**config.mk**
```make
export PLATFORM = asap7
export DESIGN_NAME = bundle_fetch_flat
export DESIGN_NICKNAME = d
export VERILOG_FILES = /design/src/rtl/bundle_fetch_if.sv /design/src/rtl/bundle_fetch.sv /design/src/flat_wrapper.sv
export SDC_FILE = /design/constraint.sdc
export NUM_CORES = 2
export LEC_CHECK = 0
export BUFFER_PORTS_ARGS = -buffer_cell BUFx3_ASAP7_75t_R
export CAP_MARGIN = 20
export CORE_MARGIN = 1.2
export CORE_UTILIZATION = 62
export CORNER = TC
export DETAILED_ROUTE_END_ITERATION = 6
export GPL_TIMING_DRIVEN = 0
export PLACE_DENSITY = 0.91
export SYNTH_ARGS = -nofsm -noshare
export SYNTH_HDL_FRONTEND = slang
export SYNTH_SLANG_ARGS = --single-unit
```
**constraint.sdc**
```tcl
# times in ps, capacitances in fF
create_clock -name clk -period 547 [get_ports clk]
set_input_delay 109.4 -clock clk [delete_from_list [all_inputs] [get_ports clk]]
set_output_delay 109.4 -clock clk [all_outputs]
set_load 1 [all_outputs]
```
**src/rtl/bundle_fetch_if.sv**
```systemverilog
// Fetch-side bus bundle: instruction-memory read port plus the bundle
// valid/ready handshake towards decode/issue.
interface bundle_fetch_if #(
  parameter int unsigned SLOTS = 10,
  parameter int unsigned IW    = 32
);
  logic                imem_rd_en;
  logic [31:0]         imem_addr;
  logic [SLOTS*IW-1:0] imem_rdata;
  logic                bundle_valid;
  logic                bundle_ready;
  logic [SLOTS*IW-1:0] bundle_data;
  logic [31:0]         bundle_pc;
  logic [SLOTS-1:0]    slot_valid;

  modport master (
    output imem_rd_en, imem_addr,
    input  imem_rdata,
    output bundle_valid, bundle_data, bundle_pc, slot_valid,
    input  bundle_ready
  );

  modport slave (
    input  imem_rd_en, imem_addr,
    output imem_rdata,
    input  bundle_valid, bundle_data, bundle_pc, slot_valid,
    output bundle_ready
  );
endinterface

```
**src/rtl/bundle_fetch.sv**
```systemverilog
// VLIW instruction-bundle fetch: walks the bundle PC, reads imem with one-cycle
// latency into a 2-entry buffer and presents bundles over valid/ready.
module bundle_fetch #(
  parameter int unsigned SLOTS    = 10,
  parameter int unsigned IW       = 32,
  parameter logic [31:0] RESET_PC = '0
) (
  input  logic                  clk,
  input  logic                  rst,
  bundle_fetch_if.master        bus,
  input  logic                  redirect_valid,
  input  logic [31:0]           redirect_pc,
  input  logic                  halt,
  output logic [31:0]           fetch_count
);
  localparam int unsigned BW = SLOTS * IW;

  logic [31:0]   pc_q, pc_d;
  logic [BW-1:0] buf_data_q [2];
  logic [BW-1:0] buf_data_d [2];
  logic [31:0]   buf_pc_q [2];
  logic [31:0]   buf_pc_d [2];
  logic          rd_ptr_q, rd_ptr_d;
  logic [1:0]    count_q, count_d;
  logic          inflight_q, inflight_d;
  logic [31:0]   inflight_pc_q, inflight_pc_d;
  logic [31:0]   fetch_count_q, fetch_count_d;

  logic          head_valid;
  logic [BW-1:0] head_data;
  logic [31:0]   head_pc;
  logic [SLOTS-1:0] slots;
  logic          pop, push, issue, wr_ptr;
  logic [1:0]    occupancy;

  always_comb begin
    head_valid = (count_q != 2'd0);
    head_data  = head_valid ? buf_data_q[rd_ptr_q] : '0;
    head_pc    = head_valid ? buf_pc_q[rd_ptr_q] : '0;
    slots      = '0;
    for (int unsigned k = 0; k < SLOTS; k++)
      slots[k] = |head_data[BW-1-IW*k -: IW];
  end

  // A return landing in the redirect cycle is gated here; since no read issues
  // in that cycle, nothing stale can still be in flight afterwards.
  always_comb begin
    pop       = head_valid && bus.bundle_ready;
    push      = inflight_q && !redirect_valid;
    occupancy = count_q + {1'b0, inflight_q} - {1'b0, pop};
    issue     = !rst && !halt && !redirect_valid && (occupancy < 2'd2);
    wr_ptr    = rd_ptr_q ^ count_q[0];

    pc_d          = pc_q;
    buf_data_d    = buf_data_q;
    buf_pc_d      = buf_pc_q;
    rd_ptr_d      = rd_ptr_q;
    count_d       = count_q;
    inflight_d    = issue;
    inflight_pc_d = issue ? pc_q : inflight_pc_q;
    fetch_count_d = fetch_count_q + {31'b0, pop};

    if (redirect_valid) begin
      pc_d     = redirect_pc;
      count_d  = '0;
      rd_ptr_d = 1'b0;
    end else begin
      if (issue) pc_d = pc_q + 32'd1;
      if (push) begin
        buf_data_d[wr_ptr] = bus.imem_rdata;
        buf_pc_d[wr_ptr]   = inflight_pc_q;
      end
      if (pop) rd_ptr_d = ~rd_ptr_q;
      count_d = count_q + {1'b0, push} - {1'b0, pop};
    end
  end

  always_ff @(posedge clk) begin
    if (rst) begin
      pc_q          <= RESET_PC;
      buf_data_q    <= '{default: '0};
      buf_pc_q      <= '{default: '0};
      rd_ptr_q      <= 1'b0;
      count_q       <= '0;
      inflight_q    <= 1'b0;
      inflight_pc_q <= '0;
      fetch_count_q <= '0;
    end else begin
      pc_q          <= pc_d;
      buf_data_q    <= buf_data_d;
      buf_pc_q      <= buf_pc_d;
      rd_ptr_q      <= rd_ptr_d;
      count_q       <= count_d;
      inflight_q    <= inflight_d;
      inflight_pc_q <= inflight_pc_d;
      fetch_count_q <= fetch_count_d;
    end
  end

  assign bus.imem_rd_en   = issue;
  assign bus.imem_addr    = pc_q;
  assign bus.bundle_valid = head_valid;
  assign bus.bundle_data  = head_data;
  assign bus.bundle_pc    = head_pc;
  assign bus.slot_valid   = slots;
  assign fetch_count      = fetch_count_q;

  buffer_no_overflow: assert property (@(posedge clk) disable iff (rst)
    !(push && !pop && count_q == 2'd2));
endmodule
```
**src/flat_wrapper.sv**
```systemverilog
// flat-port wrapper written by rule: the top's interface ports become plain ports
module bundle_fetch_flat 
#(
  parameter int unsigned SLOTS    = 10,
  parameter int unsigned IW       = 32,
  parameter logic [31:0] RESET_PC = '0
)
  (clk, rst, redirect_valid, redirect_pc, halt, fetch_count, bus_imem_rd_en, bus_imem_addr, bus_imem_rdata, bus_bundle_valid, bus_bundle_data, bus_bundle_pc, bus_slot_valid, bus_bundle_ready);
  bundle_fetch_if #(.SLOTS(SLOTS), .IW(IW)) bus_i ();
  input  logic clk;
  input  logic rst;
  input  logic redirect_valid;
  input  logic [31:0] redirect_pc;
  input  logic halt;
  output logic [31:0] fetch_count;
  output wire logic [$bits(bus_i.imem_rd_en)-1:0] bus_imem_rd_en;
  output wire logic [$bits(bus_i.imem_addr)-1:0] bus_imem_addr;
  input wire logic [$bits(bus_i.imem_rdata)-1:0] bus_imem_rdata;
  output wire logic [$bits(bus_i.bundle_valid)-1:0] bus_bundle_valid;
  output wire logic [$bits(bus_i.bundle_data)-1:0] bus_bundle_data;
  output wire logic [$bits(bus_i.bundle_pc)-1:0] bus_bundle_pc;
  output wire logic [$bits(bus_i.slot_valid)-1:0] bus_slot_valid;
  input wire logic [$bits(bus_i.bundle_ready)-1:0] bus_bundle_ready;
  assign bus_imem_rd_en = bus_i.imem_rd_en;
  assign bus_imem_addr = bus_i.imem_addr;
  assign bus_i.imem_rdata = bus_imem_rdata;
  assign bus_bundle_valid = bus_i.bundle_valid;
  assign bus_bundle_data = bus_i.bundle_data;
  assign bus_bundle_pc = bus_i.bundle_pc;
  assign bus_slot_valid = bus_i.slot_valid;
  assign bus_i.bundle_ready = bus_bundle_ready;
  bundle_fetch #(.SLOTS(SLOTS), .IW(IW), .RESET_PC(RESET_PC)) u_core (.clk(clk), .rst(rst), .bus(bus_i), .redirect_valid(redirect_valid), .redirect_pc(redirect_pc), .halt(halt), .fetch_count(fetch_count));
endmodule
```
==> flow_summary.toml <==
[global_routing]
first_global_vias = 43900
grt_max_degree = 27
overflow = 0
grt_pass1_wl_um = 28100
grtUsageTotal = 0.215

[synthesis]
ys_seq_area_frac = 0.409
netlist_instances = 4490
ys_ff_latch = 804
yosys-top-cells-area = "DFFHQNx1 41%, OA211x2 22%, NAND2x1 11%"
synth_ff_type = "DFFHQNx1"
synth.distinct_cells = 35
syn_area_um2 = 573
ys_async_sr_fraction = 0
syn_avg_cell_area_um2 = 0.128
synth_top_area_share = 0.409
yosysWarnings = 1
yosysTopAreaCell = "DFFHQNx1"
syn-num-nets = 4847

[outcome]
violations = "setup timing"
status = "complete, but fails checks"

[cts]
cts_tree = "built"
clock_latency_ps = 101
numCtsBuffers = 43
cts-htree-levels = 2
clk_pin_slew_ps = 24
clockRootBuffer = "BUFx8"
clockBufferDepth = 3
cts_num_sinks = 804

[route]
num_vias = 51500
via_per_inst = 9.14
ant_nets = 0
wl_per_cell_um = 3.62
dr.pass1.iters = 5
drc = 0
drt_first_iter_violations = 1622
routed_wl_um = 20400

[worst_hold_path]
hold_end = "u_core.bus.imem_addr[8]"
whs_path_depth = 2
hp-class = "input port to register"
min_from = "redirect_pc[8]"

[placement]
numPortBuffers = 782
globalplace.congestion = 0.661
dp_hpwl_um = 15200
dp_cells = 5553

[worst_setup_path]
critPathKind = "register to output port"
worst-endpoint-required_ps = 438
r2r_end = "u_core.buf_data_q[544]"
worstRegToRegCells = 9
crit_path_end_kind = "output port"
cp-start-kind = "register"
critical_path.max_fanout = 8
ff2ff_setup_slack_ps = 153
r2r_start = "u_core.rd_ptr_q"
startpoint = "u_core.count_q[1]"
worstPathArrival_ps = 441

[cells_and_area]
drive_gt1_frac = 0.488
num_antenna_cells = 0
area.growth.synth_to_final_pct = 18.5
stdcell_count = 5639
final_nets = 5681

[floorplanning]
dieArea_um2 = 1080
fp.dieW_um = 32.8
initial_core_util = 0.624
num_rows = 112
fp.dieH_um = 32.8
ios = 785
core_area_um2 = 918

[sta]
max_freq_mhz = 1820
max-slew-margin-rel = 0.606
worst_slack_ps = -3.76
rsz0062_at_grt = "yes"
tightest_slew_ps = 126
layout_worst_path_cycle_share = 1.01
drv_slew = 0
tns_ps = -9.18
period_needed_ps = 551
setup_violations = 4
skew_ps = 10.9
hold_viol_final = 0

[power_and_ir_drop]
leakagePower_uw = 0.776
ir_drop_uv = 3960
power.density_nw_per_um2 = 5210

[job]
maxCapViolCount = 0
-- synth_stat cells (20+ instances only) --
library cell	number
OR4x1	50
NOR2x1	28
OR3x1	38
XNOR2x2	20
BUFx3	24
OR5x1	33
AND2x2	25
AO32x1	25
NAND2x1	718
DFFHQNx1	804
INVx1	461
AO21x1	402
BUFx2	534
OAI22x1	20
OA211x2	1090
AND5x1	90
-- final cells by class --
class / instances / area, um^2
well taps: 281 / 8.19
inverters: 462 / 20.3
clock inverters: 8 / 0.919
multi-input cells: 2658 / 276
fillers: 4400 / 239
repair buffers: 791 / 69.5
flip-flops and latches: 804 / 234
plain buffers: 564 / 50.2
clock buffers: 71 / 18.6
-- sequential cells by signal (all words and copies together), names as in the netlist --
signal and cells:
u_core.fetch_count 32, u_core.rd_ptr_q 1, u_core.count_q 2, u_core.inflight_pc_q 32, u_core.inflight_q 1, u_core.buf_pc_q 64, u_core.bus.imem_addr 32, u_core.buf_data_q 640
-- critical path, cell delays in order (launching register included) --
cell,delay [ps]
DFFHQNx1,58
AND2x4,27
INVx8,14
BUFx6f,26
OA211x2,38
BUFx3,22
OR4x1,43
OR5x1,51
OR4x1,36
BUFx3,20
-- metrics by stage --
stage / power (uW) / utilization / worst slack [ps] / hold slack [ps] / cell area (um^2)
2_1_floorplan: 2100 / - / 139 / 61.2 / 573
3_3_place_gp: 2230 / 0.708 / 10.3 / 65.4 / 649
3_5_place_dp: 2230 / 0.708 / 10.9 / 65.2 / 649
4_1_cts: 3510 / 0.735 / -3.44 / 20.7 / 674
5_1_grt: 3570 / 0.739 / -14.5 / 18.8 / 679
6_report: 3530 / 0.739 / -3.76 / 21.1 / 679
-- layout by cell type, fill, tap and decap left out, types with 43 or more instances in the layout --
cell | netlist | layout
OA211x2 | 1090 | 1090
BUFx3 | 24 | 824
DFFHQNx1 | 804 | 804
NAND2x1 | 718 | 717
INVx1 | 461 | 460
BUFx2 | 534 | 453
AO21x1 | 402 | 402
AND5x1 | 90 | 87
OR4x1 | 50 | 50
BUFx6f | 7 | 43
-- logic make-up after synthesis --
group	count (synthesis)	synth area share
xor+xnor	23	0.00647
flops	804	0.409
compound gates	1612	0.311
buf+inv	1028	0.109
simple gates	1023	0.164
-- metal layers --
metal,share of wire,routed length (um),vias to the layer above,GRT usage
M1,-,-,17500,-
M2,0.28,5620,26700,0.440
M3,0.47,9510,6383,0.432
M4,0.20,4170,974,0.120
M5,0.052,1070,38,0.0619
M6,0.0020,40,0,0
M7,0,0,-,0
-- worst max path at each step --
stage | end | cells past startpoint | slack [ps]
5_1_grt | bus_slot_valid[9] | 9 | -15
6_report | bus_slot_valid[6] | 9 | -4
2_1_floorplan | bus_slot_valid[3] | 8 | 139
4_1_cts | bus_slot_valid[6] | 9 | -3
3_5_place_dp | bus_bundle_data[139] | 9 | 11
3_3_place_gp | bus_bundle_data[139] | 9 | 10
-- power by group --
| part | internal, uW | switching, uW | total [uW] |
|---|---|---|---|
| registers | 1790 | 38.1 | 1830 |
| logic | 178 | 178 | 357 |
| clock network | 717 | 628 | 1350 |
-- timing repair --
item / CTS / global route
setup buffers: 5 / 1
hold buffers: 0 / 0
cloned: 1 / 2
endpoints found under the setup margin: 243 / 230
gates resized for setup: 186 / 83
pin swaps: 4 / 7
Power figures use the tool's default switching activity.
